**src/rtl/sonar_pkg.sv**
```systemverilog
// rtl/sonar_pkg.sv - shared types and helpers for the sonar ranging front end
package sonar_pkg;

    localparam int DIST_W = 13;

    typedef logic [DIST_W-1:0] dist_t;

    typedef enum logic [2:0] {
        IDLE,
        TRIG,
        WAIT_ECHO,
        MEASURE,
        DONE
    } state_e;

    function automatic int max3(input int a, input int b, input int c);
        int m;
        m = (a > b) ? a : b;
        return (m > c) ? m : c;
    endfunction

endpackage

```
**src/rtl/sonar_avg4.sv**
```systemverilog
// rtl/sonar_avg4.sv - 4-sample moving average of distance, preloaded by the first sample
module sonar_avg4
    import sonar_pkg::*;
(
    input  logic  clk,
    input  logic  reset,
    input  logic  in_valid,
    input  dist_t in_dist,
    input  logic  in_timeout,
    output logic  out_valid,
    output dist_t out_dist,
    output logic  out_timeout
);

    dist_t       hist_q [4];
    dist_t       hist_d [4];
    logic [14:0] sum_q, sum_d;
    logic        primed_q, primed_d;
    logic        valid_q, valid_d;
    logic        to_q, to_d;

    always_comb begin
        hist_d   = hist_q;
        sum_d    = sum_q;
        primed_d = primed_q;
        valid_d  = in_valid;
        to_d     = to_q;
        if (in_valid) begin
            to_d = in_timeout;
            if (!primed_q) begin
                // First sample fills the whole window so the average starts at that value
                for (int i = 0; i < 4; i++) hist_d[i] = in_dist;
                sum_d    = 15'(in_dist) << 2;
                primed_d = 1'b1;
            end else begin
                hist_d[0] = in_dist;
                for (int i = 1; i < 4; i++) hist_d[i] = hist_q[i-1];
                sum_d = sum_q + 15'(in_dist) - 15'(hist_q[3]);
            end
        end
    end

    always_ff @(posedge clk) begin
        if (reset) begin
            for (int i = 0; i < 4; i++) hist_q[i] <= '0;
            sum_q    <= '0;
            primed_q <= 1'b0;
            valid_q  <= 1'b0;
            to_q     <= 1'b0;
        end else begin
            hist_q   <= hist_d;
            sum_q    <= sum_d;
            primed_q <= primed_d;
            valid_q  <= valid_d;
            to_q     <= to_d;
        end
    end

    assign out_valid   = valid_q;
    assign out_dist    = sum_q[14:2];
    assign out_timeout = to_q;

endmodule

```
**src/rtl/sonar_distance.sv**
```systemverilog
// rtl/sonar_distance.sv - HC-SR04 style trigger/echo ranging to mm; SONAR_DIST_AVG_EN adds 4-sample averaging
module sonar_distance
    import sonar_pkg::*;
#(
    parameter int CYCLES_PER_MM       = 292,
    parameter int TRIG_CYCLES         = 500,
    parameter int HOLDOFF_CYCLES      = 3000000,
    parameter int ECHO_TIMEOUT_CYCLES = 1500000,
    parameter int MAX_MM              = 4000
) (
    input  logic              clk,
    input  logic              reset,
    input  logic              echo,
    output logic              trig,
    output logic [DIST_W-1:0] distance,
    output logic              dist_valid,
    output logic              timeout_err
);

    localparam int CNT_MAX = max3(TRIG_CYCLES, HOLDOFF_CYCLES, ECHO_TIMEOUT_CYCLES);
    localparam int CNT_W   = $clog2(CNT_MAX + 1);
    localparam int PRE_W   = (CYCLES_PER_MM > 1) ? $clog2(CYCLES_PER_MM) : 1;

    logic             sync1_q, echo_s_q;
    state_e           state_q, state_d;
    logic [CNT_W-1:0] cnt_q, cnt_d;
    logic [PRE_W-1:0] presc_q, presc_d;
    dist_t            mm_q, mm_d;
    logic             to_flag_q, to_flag_d;
    logic             trig_q, trig_d;
    dist_t            raw_dist_q, raw_dist_d;
    logic             raw_valid_q, raw_valid_d;
    logic             raw_to_q, raw_to_d;

    always_comb begin
        state_d     = state_q;
        cnt_d       = cnt_q;
        presc_d     = presc_q;
        mm_d        = mm_q;
        to_flag_d   = to_flag_q;
        raw_dist_d  = raw_dist_q;
        raw_to_d    = raw_to_q;
        raw_valid_d = 1'b0;
        trig_d      = (state_q == TRIG);
        case (state_q)
            IDLE: begin
                // Holdoff expires, then wait for any saturated echo tail to end
                if (cnt_q == CNT_W'(HOLDOFF_CYCLES - 1)) begin
                    if (!echo_s_q) begin
                        state_d = TRIG;
                        cnt_d   = '0;
                    end
                end else begin
                    cnt_d = cnt_q + 1'b1;
                end
            end
            TRIG: begin
                if (cnt_q == CNT_W'(TRIG_CYCLES - 1)) begin
                    state_d = WAIT_ECHO;
                    cnt_d   = '0;
                end else begin
                    cnt_d = cnt_q + 1'b1;
                end
            end
            WAIT_ECHO: begin
                if (echo_s_q) begin
                    state_d = MEASURE;
                    presc_d = PRE_W'(1);
                    cnt_d   = '0;
                end else if (cnt_q == CNT_W'(ECHO_TIMEOUT_CYCLES - 1)) begin
                    state_d   = DONE;
                    mm_d      = dist_t'(MAX_MM);
                    to_flag_d = 1'b1;
                    cnt_d     = '0;
                end else begin
                    cnt_d = cnt_q + 1'b1;
                end
            end
            MEASURE: begin
                if (!echo_s_q) begin
                    state_d = DONE;
                end else if (presc_q == PRE_W'(CYCLES_PER_MM - 1)) begin
                    presc_d = '0;
                    mm_d    = mm_q + 1'b1;
                    if (mm_q == dist_t'(MAX_MM - 1)) state_d = DONE;
                end else begin
                    presc_d = presc_q + 1'b1;
                end
            end
            DONE: begin
                raw_dist_d  = mm_q;
                raw_to_d    = to_flag_q;
                raw_valid_d = 1'b1;
                mm_d        = '0;
                presc_d     = '0;
                to_flag_d   = 1'b0;
                cnt_d       = '0;
                state_d     = IDLE;
            end
            default: state_d = IDLE;
        endcase
    end

    always_ff @(posedge clk) begin
        if (reset) begin
            sync1_q     <= 1'b0;
            echo_s_q    <= 1'b0;
            state_q     <= IDLE;
            cnt_q       <= '0;
            presc_q     <= '0;
            mm_q        <= '0;
            to_flag_q   <= 1'b0;
            trig_q      <= 1'b0;
            raw_dist_q  <= '0;
            raw_valid_q <= 1'b0;
            raw_to_q    <= 1'b0;
        end else begin
            sync1_q     <= echo;
            echo_s_q    <= sync1_q;
            state_q     <= state_d;
            cnt_q       <= cnt_d;
            presc_q     <= presc_d;
            mm_q        <= mm_d;
            to_flag_q   <= to_flag_d;
            trig_q      <= trig_d;
            raw_dist_q  <= raw_dist_d;
            raw_valid_q <= raw_valid_d;
            raw_to_q    <= raw_to_d;
        end
    end

    assign trig = trig_q;

`ifdef SONAR_DIST_AVG_EN
    sonar_avg4 u_avg (
        .clk         (clk),
        .reset       (reset),
        .in_valid    (raw_valid_q),
        .in_dist     (raw_dist_q),
        .in_timeout  (raw_to_q),
        .out_valid   (dist_valid),
        .out_dist    (distance),
        .out_timeout (timeout_err)
    );
`else
    assign distance    = raw_dist_q;
    assign dist_valid  = raw_valid_q;
    assign timeout_err = raw_to_q;
`endif

endmodule

```
**config.mk**
```make
export PLATFORM = asap7
export DESIGN_NAME = sonar_distance
export DESIGN_NICKNAME = d
export VERILOG_FILES = /design/src/rtl/sonar_pkg.sv /design/src/rtl/sonar_avg4.sv /design/src/rtl/sonar_distance.sv
export SDC_FILE = /design/constraint.sdc
export NUM_CORES = 1
export LEC_CHECK = 0
export BUFFER_PORTS_ARGS = -buffer_cell BUFx4_ASAP7_75t_R
export CAP_MARGIN = 20
export CORE_AREA = 1.5 1.5 12.8 15.2
export CORNER = BC
export CTS_CLUSTER_DIAMETER = 20
export DETAILED_ROUTE_END_ITERATION = 10
export DIE_AREA = 0 0 14.3 16.7
export SYNTH_ARGS = -nofsm -noshare
export SYNTH_HDL_FRONTEND = slang
export SYNTH_SLANG_ARGS = --single-unit
export TNS_END_PERCENT = 100
```
**constraint.sdc**
```tcl
# times in ps, capacitances in fF
create_clock -name clk -period 710 [get_ports clk]
set_input_delay 0 -clock clk [delete_from_list [all_inputs] [get_ports clk]]
set_output_delay 0 -clock clk [all_outputs]
set_load 0.5 [all_outputs]
```
==> metrics.md, run 1 <==
| Metric | Value |
|---|---|
| First-pass DRT Iterations | `4` |
| Mean routed wirelength per cell | `1.79 um` |
| Max Fclk | `3320 MHz` |
| Largest net degree at the start of global routing | `29` |
| Final nets | `424` |
| Clock network power share | `51.5%` |
| Die W | `14.3 um` |
| Post-Place Cell Area | `54.7 um^2` |
| Number of non-filler instances in the completed layout | `526` |
| Register area share after synthesis | `37.1%` |
| Final WL | `943 um` |
| Critical path depth in cells | `5` |
| Synth cell types | `35` |
| CP top delay family | `simple AND/OR/NAND/NOR gates` |
| GR Util All Layers | `4.96%` |
| CTS Buffer Depth | `2` |
| Synth top area share | `37.1%` |
| ANT cells | `0` |
| Switching Power | `approximately 0.06 mW` |
| Crit Path Category | `register to register` |
| Fin. max-slew vios | `0` |
| Top FF cell, synth | `DFFHQNx1` |
| Rows | `50` |
| Logic pwr share | `2.0%` |
| Synthesized instance count | `just over 400` |
| CP arrival | `336 ps` |
| Initial DRC Count | `43` |
| CTS Buf Count | `9` |
| Fin Setup TNS | `0 ps` |
| Post-cts sizing count | `0` |
| Register bit total from synthesis | `66` |
| Slew margin rel. | `61.6%` |
| Worst setup SP type | `register` |
| Pleak | `~37 nW` |
| Vias per Instance | `6.79` |
| Worst hold path cell count | `5` |
| Max-cap violations | `0` |
| Die area | `239 um^2` |
| Peak VDD IR | `3370 uV` |
| Buffers and inverters on the worst path | `1` |
| Boundary Pins | `19` |
| WP data required | `744 ps` |
| Synthesized cell area | `51.8 um^2` |
| Status | `finished clean` |
| Worst-skew pair later-pin latency | `~48 ps` |
| Slowest cell delay on critical path | `73 ps` |
| Post-route ant nets | `0` |
| Via Count | `3572` |
| FF-to-FF path depth | `5` |
| Top cells by count, synth | `DFFHQNx1, INVx1, NAND2x1, OR3x1, AND3x1` |
| First-pass GRT wire length | `1560 um` |
| Die Y-Extent | `16.7 um` |
| GR Overflow Total | `0` |
| CTS Hold Buffers Added | `6` |
| CTS tree | `done` |
| Multi-input logic area | `approximately 29 um^2` |
| RSZ-0062 raised after global routing | `no` |
| WHS | `4.50 ps` |
| CP endpoint kind | `register` |
| Largest cells by area after synthesis | `DFFHQNx1, NAND2x1, OR3x1` |
| Total Power | `0.304 mW` |
| Flop pwr share | `46.5%` |
| Syn Nets | `413` |
| Setup violators final | `0` |
| Final Hold Vio Count | `0` |
| HPWL after DPL | `697 um` |
| Worst-Margin Slew | `approximately 120 ps` |
| Slowest stage cell, crit path | `DFFHQNx1` |
| Initial Util | `around a third` |
| Avg Inst Size Synth | `about 0.13 um^2` |
| H-tree depth | `3` |
| RePlAce Congestion | `about 0.54` |
| Hold Crit Class | `input port to register` |
| Placed Cells | `504` |
| Fillers | `729` |
| Pwr dens | `roughly 5200 nW/um^2` |
| Crit-path most repeated cell | `NOR2x1` |
| Cell-internal power | `0.243 mW` |
| Vias in the first global route | `3308` |
| Port Buffers | `18` |
| Async SR Flop Fraction | `0%` |
| Post-CTS Setup Inserts | `0` |
| Period minus WS final | `301 ps` |
| Reg area | `19.2 um^2` |
| Most common cell in the netlist | `DFFHQNx1` |
| Cells along the critical path | `INVx1 > NOR2x1 > AND3x1 > NOR2x1 > AOI211x1` |
| Crit path max fanout | `16` |
| Yosys top cell by area | `DFFHQNx1` |
| Detailed-route DRC error count | `0` |
| Root buffer cell | `BUFx4` |
| Crit share post-route | `between 40 and 50%` |
| Proportion of layout cells with a drive suffix above 1 | `28.4%` |
| Clock skew | `slightly above 3 ps` |
| Warnings from Yosys | `1` |
| Syn-to-layout area delta | `11.8%` |
| Core Box Area | `~150 um^2` |
| Reg clk slew, reported paths | `17 ps` |
| # clock sinks | `66` |
| Finished Cell Area | `roughly 58 um^2` |
| Sw Ratio | `about 20%` |
-- flip-flops by register name, summed over array words and instances, names as in the netlist, 3 cells and up --
name and count:
presc_q 9, mm_q 13, state_q 3, cnt_q 22
distance 13
-- path summary, 6_finish.rpt --
| check | from | endpoint | slack [ps] |
|---|---|---|---|
| hold reg to reg | sync1_q | echo_s_q | 34 |
| setup / recovery | state_q[2] | mm_q[11] | 409 |
| setup reg to reg | state_q[2] | mm_q[11] | 409 |
| hold / removal | echo | sync1_q | 5 |
-- cells in the final DEF (no fill, tap or decap), types with 6 or more instances in the layout --
cell type	n
XNOR2x2	6
OR5x1	8
AO32x1	6
INVx1	42
AND2x2	15
OA211x2	18
BUFx2	6
OR4x1	18
AND4x1	13
DFFHQNx1	66
NAND2x1	38
OR2x2	16
OAI21x1	13
OR3x1	32
AND3x1	28
NOR2x1	15
BUFx4	27
OA21x2	12
-- routing by layer --
layer	routed length, um	global-route usage, %	up-vias
M1	-	-	1472
M2	376	10.0	1934
M3	489	10.6	144
M4	56	1.71	22
M5	20	1.64	0
M6	0	0	0
M7	0	0	-
-- metrics by stage --
stage,setup WS [ps],utilization (%)
after global placement,412,35.9
after floorplan,450,-
after global routing,399,38.0
final,409,38.0
after detailed placement,407,35.9
after CTS,412,38.0
-- power by group through the flow --
stage	clock, mW	sequential (mW)	combinational (mW)
after floorplan	0	0.146	0.00522
after global placement	0	0.146	0.00539
after detailed placement	0	0.146	0.00543
after CTS	0.158	0.141	0.00618
after global routing	0.163	0.141	0.00649
final	0.156	0.141	0.00613
-- cell type report --
cell class,instances,share of cell area [%]
timing repair buffer,24,3.93
clock inverter,2,0.302
inverter,42,3.17
sequential,66,33.2
tap,100,5.03
multi-input combinational,278,49.9
clock buffer,14,4.46
-- worst reg2reg max path, delay by kind of cell, from the launching register on --
family | cells | stage delay (ps)
simple gates | 3 | 150
flops | 1 | 73
buf+inv | 1 | 50
compound gates | 1 | 15
-- logic make-up after synthesis --
logic type	Yosys count	share of synthesized area [%]
simple gates	197	35.8
fa+ha+maj	1	0.253
compound gates	69	16.3
flops	66	37.1
buf+inv	66	7.09
xor+xnor	11	3.40
Power figures use the tool's default switching activity.
==> run 2: changes to the inputs <==
--- a/config.mk
+++ b/config.mk
@@ -5,13 +5,14 @@
 export SDC_FILE = /design/constraint.sdc
 export NUM_CORES = 1
 export LEC_CHECK = 0
+export ABC_AREA = 1
 export BUFFER_PORTS_ARGS = -buffer_cell BUFx4_ASAP7_75t_R
 export CAP_MARGIN = 20
-export CORE_AREA = 1.5 1.5 12.8 15.2
+export CORE_AREA = 1.5 1.5 13.6 16.2
 export CORNER = BC
 export CTS_CLUSTER_DIAMETER = 20
 export DETAILED_ROUTE_END_ITERATION = 10
-export DIE_AREA = 0 0 14.3 16.7
+export DIE_AREA = 0 0 15.1 17.7
 export SYNTH_ARGS = -nofsm -noshare
 export SYNTH_HDL_FRONTEND = slang
 export SYNTH_SLANG_ARGS = --single-unit
==> constraint.sdc (replaced) <==
# times in ps, capacitances in fF
create_clock -name clk -period 270 [get_ports clk]
set_input_delay 0 -clock clk [delete_from_list [all_inputs] [get_ports clk]]
set_output_delay 0 -clock clk [all_outputs]
set_load 0.5 [all_outputs]
==> run 2 against run 1 <==
Net effect:
- hold slack worse by 0.94 ps
- count of clock-buffer cells in the layout down 4
- die area up 12%
- non-clock buffer count up 12
- routed wire length up 9.8%
- sequential share of layout area down 4.7 points
- sequential power rose to 2.6 times the previous value
- largest cell class unchanged
==> metrics.md, run 2 <==
| Metric | Value |
|---|---|
| Synth top area share | `31.9% (-5.2 points)` |
| Crit share post-route | `89.1% (+47 points)` |
| Fillers | `844 (+16%)` |
| Register area share after synthesis | `31.9% (-5.2 points)` |
| Most common cell in the netlist | `INVx1` |
| Async SR Flop Fraction | `0% (unchanged)` |
| Via Count | `3867 (+8.3%)` |
| Top FF cell, synth | `DFFHQNx1` |
| Post-route ant nets | `0 (unchanged)` |
| Synthesized instance count | `492 (+20%)` |
| Fin. max-slew vios | `0 (unchanged)` |
| ANT cells | `0 (unchanged)` |
| Clock skew | `4.05 ps (+0.990 ps)` |
| Final nets | `531 (+25%)` |
| Post-synthesis simple-gate area fraction | `37.9% (+2.1 points)` |
| First-pass DRT Iterations | `2 (-2)` |
| Port Buffers | `18 (unchanged)` |
| Largest net degree at the start of global routing | `17 (-41%)` |
| Synthesized cell area | `60.3 um^2 (+16%)` |
| Die Y-Extent | `17.7 um (+6.0%)` |
| Yosys top cell by area | `DFFHQNx1` |
| Core Box Area | `176 um^2 (+15%)` |
| Root buffer cell | `BUFx4` |
| Max Fclk | `4160 MHz (+25%)` |
| Adder-Cell Fraction of Synth Area | `0.218% (-0.036 points)` |
| Mean routed wirelength per cell | `1.61 um (-9.9%)` |
| Status | `finished clean` |
| CTS Buf Count | `9 (unchanged)` |
| RSZ-0062 raised after global routing | `no` |
| H-tree depth | `3 (unchanged)` |
| Die W | `15.1 um (+5.6%)` |
| Total Power | `0.693 mW (+130%)` |
| Area share of xor/xnor cells in the synthesized design | `3.72% (+0.32 points)` |
| Warnings from Yosys | `1 (unchanged)` |
| Largest register by flop count | `cnt_q` |
| Worst-Margin Slew | `106 ps (-17.2 ps)` |
| CP endpoint kind | `register` |
| HPWL after DPL | `804 um (+15%)` |
| Syn-to-layout area delta | `11.8% (about the same)` |
| Largest cells by area after synthesis | `DFFHQNx1, NAND2x1, NOR2x1` |
| Reg clk slew, reported paths | `19 ps (+2 ps)` |
| Max-cap violations | `0 (unchanged)` |
| Vias per Instance | `6.03 (-11%)` |
| Top cells by count, synth | `INVx1, DFFHQNx1, NAND2x1, NOR2x1, AOI21x1` |
| Syn Nets | `495 (+20%)` |
| Most frequent cells in the layout | `INVx1, DFFHQNx1, NAND2x1` |
| Die area | `267 um^2 (+12%)` |
| Combinational family with the most area after synthesis | `simple AND/OR/NAND/NOR gates` |
| Hold Crit Class | `input port to register` |
| Placed Cells | `619 (+23%)` |
| Slew margin rel. | `67.0% (+5.4 points)` |
| Peak VDD IR | `2480 uV (-27%)` |
| Avg Inst Size Synth | `0.123 um^2 (-3.0%)` |
| GR Overflow Total | `0 (unchanged)` |
| WP data required | `308 ps (-437 ps)` |
| GR Util All Layers | `4.92% (-0.048 points)` |
| Proportion of layout cells with a drive suffix above 1 | `25.1% (-3.3 points)` |
| Initial Util | `34.3% (+0.33 points)` |
| Fin Setup TNS | `0 ps (unchanged)` |
| CTS Buffer Depth | `2 (unchanged)` |
| Number of non-filler instances in the completed layout | `641 (+22%)` |
| CP arrival | `278 ps (-57 ps)` |
| Setup violators final | `0 (unchanged)` |
| Compound-Gate Fraction of Synth Area | `18.2% (+1.9 points)` |
| First-pass GRT wire length | `1700 um (+9.1%)` |
| Boundary Pins | `19 (unchanged)` |
| Crit Path Category | `register to register` |
| RePlAce Congestion | `0.525 (-2.2%)` |
| Register bit total from synthesis | `66 (unchanged)` |
| Pleak | `42.4 nW (+13%)` |
| Vias in the first global route | `3689 (+12%)` |
| Pwr dens | `10300 nW/um^2 (+96%)` |
| Rows | `54 (+8.0%)` |
| Initial DRC Count | `44 (+2.3%)` |
| Worst-skew pair later-pin latency | `49 ps (about the same)` |
| Worst setup SP type | `register` |
| Max FFs per register | `22 (unchanged)` |
| Final Hold Vio Count | `0 (unchanged)` |
| Period minus WS final | `240 ps (-60.8 ps)` |
| Synth cell types | `30 (-14%)` |
| Commonest non-fill, non-tap cell in the layout | `INVx1` |
| Crit path max fanout | `13 (-3)` |
| # clock sinks | `66 (unchanged)` |
| Final WL | `1040 um (+9.8%)` |
| CTS tree | `done` |
| Detailed-route DRC error count | `0 (unchanged)` |
## run 2: changes by cell type in the layout (fill, tap and decap cells not counted), sizes merged, moves of 13 or more
cell and delta:
NAND3 +18, AO22 +13, INV +42, OR3 -32, NAND2 +31, AOI21 +24
OR4 -19, AO21 +21, OA211 -18, NOR2 +53
## run 2: area by class of cell
type                            instances  area, um^2  share of cell area [%]
Clock buffer                           10        1.15                    1.71
Clock inverter                          6       0.598                   0.887
Inverter                               80        3.63                    5.39
Multi-Input combinational cell        335        36.2                    53.8
Sequential cell                        66        19.2                    28.6
Tap cell                              108        3.15                    4.67
Timing Repair Buffer                   36        3.38                    5.02
## run 2: worst paths after layout
check | from | to | slack, ps | depth (start not counted)
worst min register to register | sync1_q | echo_s_q | 30 | 1
worst min-delay path | echo | sync1_q | 4 | 5
worst max-delay path | cnt_q[0] | mm_q[11] | 30 | 9
worst max register to register | cnt_q[0] | mm_q[11] | 30 | 9
## run 2: metrics by stage
step	area [um^2]	hold slack (ps)	worst slack, ps	util (%)
floorplan	60.3	2.15	32.0	-
global placement	65.2	20.3	32.5	37.1
detailed placement	65.2	20.2	28.5	37.1
CTS	67.4	1.67	28.7	38.4
global route	67.4	0.0958	18.9	38.4
finish	67.4	3.57	29.5	38.4
## run 2: kinds of logic (layout without fill, tap and decap cells)
group                    Yosys count  count (layout)
AND/OR/NAND/NOR                  221             221
XOR/XNOR                          14              14
adder cells (fa/ha/maj)            1               1
AO/OA/AOI/OAI                     99              99
flip-flops                        66              66
buffers and inverters             91             132
## run 2: critical path, stage by stage (launching register included)
cell and delay (ps):
DFFHQNx1 51, NOR2x2 22, NAND2x2 23, INVx3 8, NAND3x1 10, NOR2x1 15
NOR2x1 23, NOR2x2 30, AND2x2 33, AOI21x1 11
## run 2: routing by layer
| layer | global-route usage [%] | wire length (um) | vias to the layer above |
|---|---|---|---|
| M6 | 0 | 0 | 0 |
| M4 | 1.56 | 50 | 18 |
| M1 | - | - | 1639 |
| M2 | 10.4 | 415 | 2106 |
| M7 | 0 | 0 | - |
| M3 | 10.3 | 548 | 104 |
| M5 | 1.55 | 19 | 0 |
## run 2: repair_timing
action | CTS | global route
setup buffers | 0 | 0
hold endpoints to repair | 21 | 0
gates resized for setup | 0 | 0
hold buffers | 6 | 0
## run 2: where the power goes
part	switching (mW)	internal, mW
clock network	0.163	0.122
logic	0.0229	0.0127
registers	0.00322	0.369
total	0.189	0.504
==> run 3: changes to the inputs <==
--- a/config.mk
+++ b/config.mk
@@ -5,14 +5,14 @@
 export SDC_FILE = /design/constraint.sdc
 export NUM_CORES = 1
 export LEC_CHECK = 0
-export ABC_AREA = 1
+export ABC_AREA = 0
 export BUFFER_PORTS_ARGS = -buffer_cell BUFx4_ASAP7_75t_R
 export CAP_MARGIN = 20
-export CORE_AREA = 1.5 1.5 13.6 16.2
+export CORE_AREA = 1.5 1.5 12.8 15.2
 export CORNER = BC
 export CTS_CLUSTER_DIAMETER = 20
 export DETAILED_ROUTE_END_ITERATION = 10
-export DIE_AREA = 0 0 15.1 17.7
+export DIE_AREA = 0 0 14.3 16.7
 export SYNTH_ARGS = -nofsm -noshare
 export SYNTH_HDL_FRONTEND = slang
 export SYNTH_SLANG_ARGS = --single-unit
==> run 3 against run 2 <==
Net effect:
- count of clock-buffer cells in the layout rose by 2
- register-to-register slack got worse by 11 ps
- cell area fell by 13%
- non-clock buffer count rose by 15
- die area fell by 11%
- highest routed layer unchanged
==> metrics.md, run 3 (synthesized netlist as in run 1, its figures left out) <==
| Metric | Value |
|---|---|
| Hold Crit Class | `input port to register` |
| Flop pwr share | `58.8% (+5.0 points)` |
| Max FFs per register | `22 (unchanged)` |
| Pwr dens | `10700 nW/um^2 (+4.0%)` |
| RSZ-0062 raised after global routing | `no` |
| Max-cap violations | `0 (unchanged)` |
| HPWL after DPL | `725 um (-9.8%)` |
| Largest register by flop count | `cnt_q` |
| Worst-skew pair later-pin latency | `46 ps (-3 ps)` |
| Finished Cell Area | `58.9 um^2 (-13%)` |
| Die Y-Extent | `16.7 um (-5.6%)` |
| Via Count | `3758 (-2.8%)` |
| RePlAce Congestion | `0.529 (+0.76%)` |
| Final Hold Vio Count | `0 (unchanged)` |
| Die W | `14.3 um (-5.3%)` |
| Vias per Instance | `6.85 (+13%)` |
| Die area | `239 um^2 (-11%)` |
| H-tree depth | `3 (unchanged)` |
| WHS | `6.63 ps (+3.06 ps)` |
| GR Overflow Total | `0 (unchanged)` |
| CTS Buf Count | `9 (unchanged)` |
| Fin. max-slew vios | `0 (unchanged)` |
| Period minus WS final | `251 ps (+10.7 ps)` |
| Initial Util | `34.0% (-0.33 points)` |
| Fillers | `746 (-12%)` |
| Initial DRC Count | `58 (+32%)` |
| Post-layout util | `38.6% (+0.27 points)` |
| ANT cells | `0 (unchanged)` |
| Logic pwr share | `3.4% (-1.7 points)` |
| Buffers and inverters on the worst path | `0 (-1)` |
| Vias in the first global route | `3496 (-5.2%)` |
| Sw Ratio | `21.3% (-6.0 points)` |
| Largest net degree at the start of global routing | `28 (+11)` |
| Number of non-filler instances in the completed layout | `549 (-14%)` |
| CP endpoint kind | `register` |
| Post-route ant nets | `0 (unchanged)` |
| GR Util All Layers | `5.11% (+0.19 points)` |
| Slowest cell delay on critical path | `45 ps (-6 ps)` |
| Crit Path Category | `register to register` |
| Rows | `50 (-7.4%)` |
| Cell-internal power | `0.496 mW (-1.6%)` |
| Clock skew | `2.48 ps (-1.56 ps)` |
| Status | `finished clean` |
| First-pass GRT wire length | `1630 um (-4.2%)` |
| # clock sinks | `66 (unchanged)` |
| Most frequent cells in the layout | `DFFHQNx1, INVx1, NAND2x1` |
| Core Box Area | `152 um^2 (-13%)` |
| Fin Setup TNS | `0 ps (unchanged)` |
| First-pass DRT Iterations | `4 (+2)` |
| Cells along the critical path | `OR5x1 > OR5x1 > OR4x2 > OR5x1 > XOR2x2 > AND2x4` |
| Max Fclk | `3980 MHz (-4.2%)` |
| Final WL | `989 um (-4.4%)` |
| Reg clk slew, reported paths | `15 ps (-4 ps)` |
| Detailed-route DRC error count | `0 (unchanged)` |
| Setup violators final | `0 (unchanged)` |
| CTS tree | `done` |
| Peak VDD IR | `5230 uV (+110%)` |
| Switching Power | `0.134 mW (-29%)` |
| Crit path max fanout | `4 (-9)` |
| Crit-path most repeated cell | `OR5x1` |
| WP data required | `309 ps (about the same)` |
| CTS Buffer Depth | `2 (unchanged)` |
| Root buffer cell | `BUFx4` |
| Worst-Margin Slew | `56.7 ps (-48.8 ps)` |
| Syn-to-layout area delta | `13.6%` |
| Post-Place Cell Area | `57.1 um^2 (-12%)` |
| Boundary Pins | `19 (unchanged)` |
| Post-CTS Setup Inserts | `0 (unchanged)` |
| Port Buffers | `18 (unchanged)` |
| Pleak | `39.5 nW (-6.8%)` |
| Proportion of layout cells with a drive suffix above 1 | `32.1% (+6.9 points)` |
| Clock network power share | `37.8% (-3.3 points)` |
| Slowest stage cell, crit path | `DFFHQNx1` |
| Slew margin rel. | `82.3% (+15 points)` |
| Commonest non-fill, non-tap cell in the layout | `DFFHQNx1` |
| CP arrival | `290 ps (+12 ps)` |
| Worst setup SP type | `register` |
| Placed Cells | `531 (-14%)` |
| Mean routed wirelength per cell | `1.80 um (+12%)` |
| Crit share post-route | `93.0% (+3.9 points)` |
| CP top delay family | `simple AND/OR/NAND/NOR gates` |
| Final nets | `451 (-15%)` |
## run 3: cell types whose count changed in the layout (fill, tap and decap cells not counted), sizes merged, moves of 11 or more
cell   previous run  this run
OR4               0        19
NAND2            69        38
BUF              46        63
NAND3            18         0
AO21             24         3
OR2               5        16
OA211             0        18
NOR2             68        15
AOI21            29         5
INV              86        42
OR3               3        35
AO22             14         1
## run 3: cell type report
cell class | count | area, um^2 | share of cell area [%]
Clock buffer | 12 | 1.34 | 2.28
Multi-Input combinational cell | 278 | 28.9 | 49.1
Timing Repair Buffer | 51 | 4.64 | 7.88
Sequential cell | 66 | 19.2 | 32.7
Inverter | 42 | 1.84 | 3.12
Tap cell | 100 | 2.92 | 4.95
## run 3: power by group through the flow
stage	Sequential, mW	Combinational (mW)	Clock, mW
after floorplan	0.384	0.0137	0
after global placement	0.383	0.0190	0
after detailed placement	0.383	0.0192	0
after CTS	0.371	0.0212	0.242
after global routing	0.370	0.0221	0.253
final	0.371	0.0211	0.238
## run 3: worst reg2reg max path, stage delays in order (launching register included)
cell      delay [ps]
DFFHQNx1          45
OR5x1             44
OR5x1             42
OR4x2             35
OR5x1             37
XOR2x2            27
AND2x4            13
## run 3: repair_timing
action | 4_1_cts | 5_1_grt
endpoints found under the hold margin | 20 | 0
hold buffers | 6 | 0
resized for setup | 0 | 0
## run 3: through the flow
step	power, mW	setup slack, ps
CTS	0.634	20.6
global placement	0.402	19.1
finish	0.630	18.9
floorplan	0.398	9.98
detailed placement	0.403	17.0
global route	0.646	14.0
## run 3: path summary, 6_finish.rpt
| kind | startpoint | to | slack, ps | cells after the start |
|---|---|---|---|---|
| setup reg to reg | cnt_q[10] | cnt_q[21] | 19 | 6 |
| hold reg to reg | sync1_q | echo_s_q | 34 | 1 |
| hold / removal | echo | sync1_q | 7 | 5 |
| setup / recovery | cnt_q[10] | cnt_q[21] | 19 | 6 |
## run 3: routing by layer
layer  GRT usage (%)  vias to the layer above  wire length (um)
M2              10.9                     2084               398
M3              10.6                      131               513
M5              1.59                        0                20
M4              1.59                       21                56
M7                 0                        -                 0
M6                 0                        0                 0
M1                 -                     1522                 -
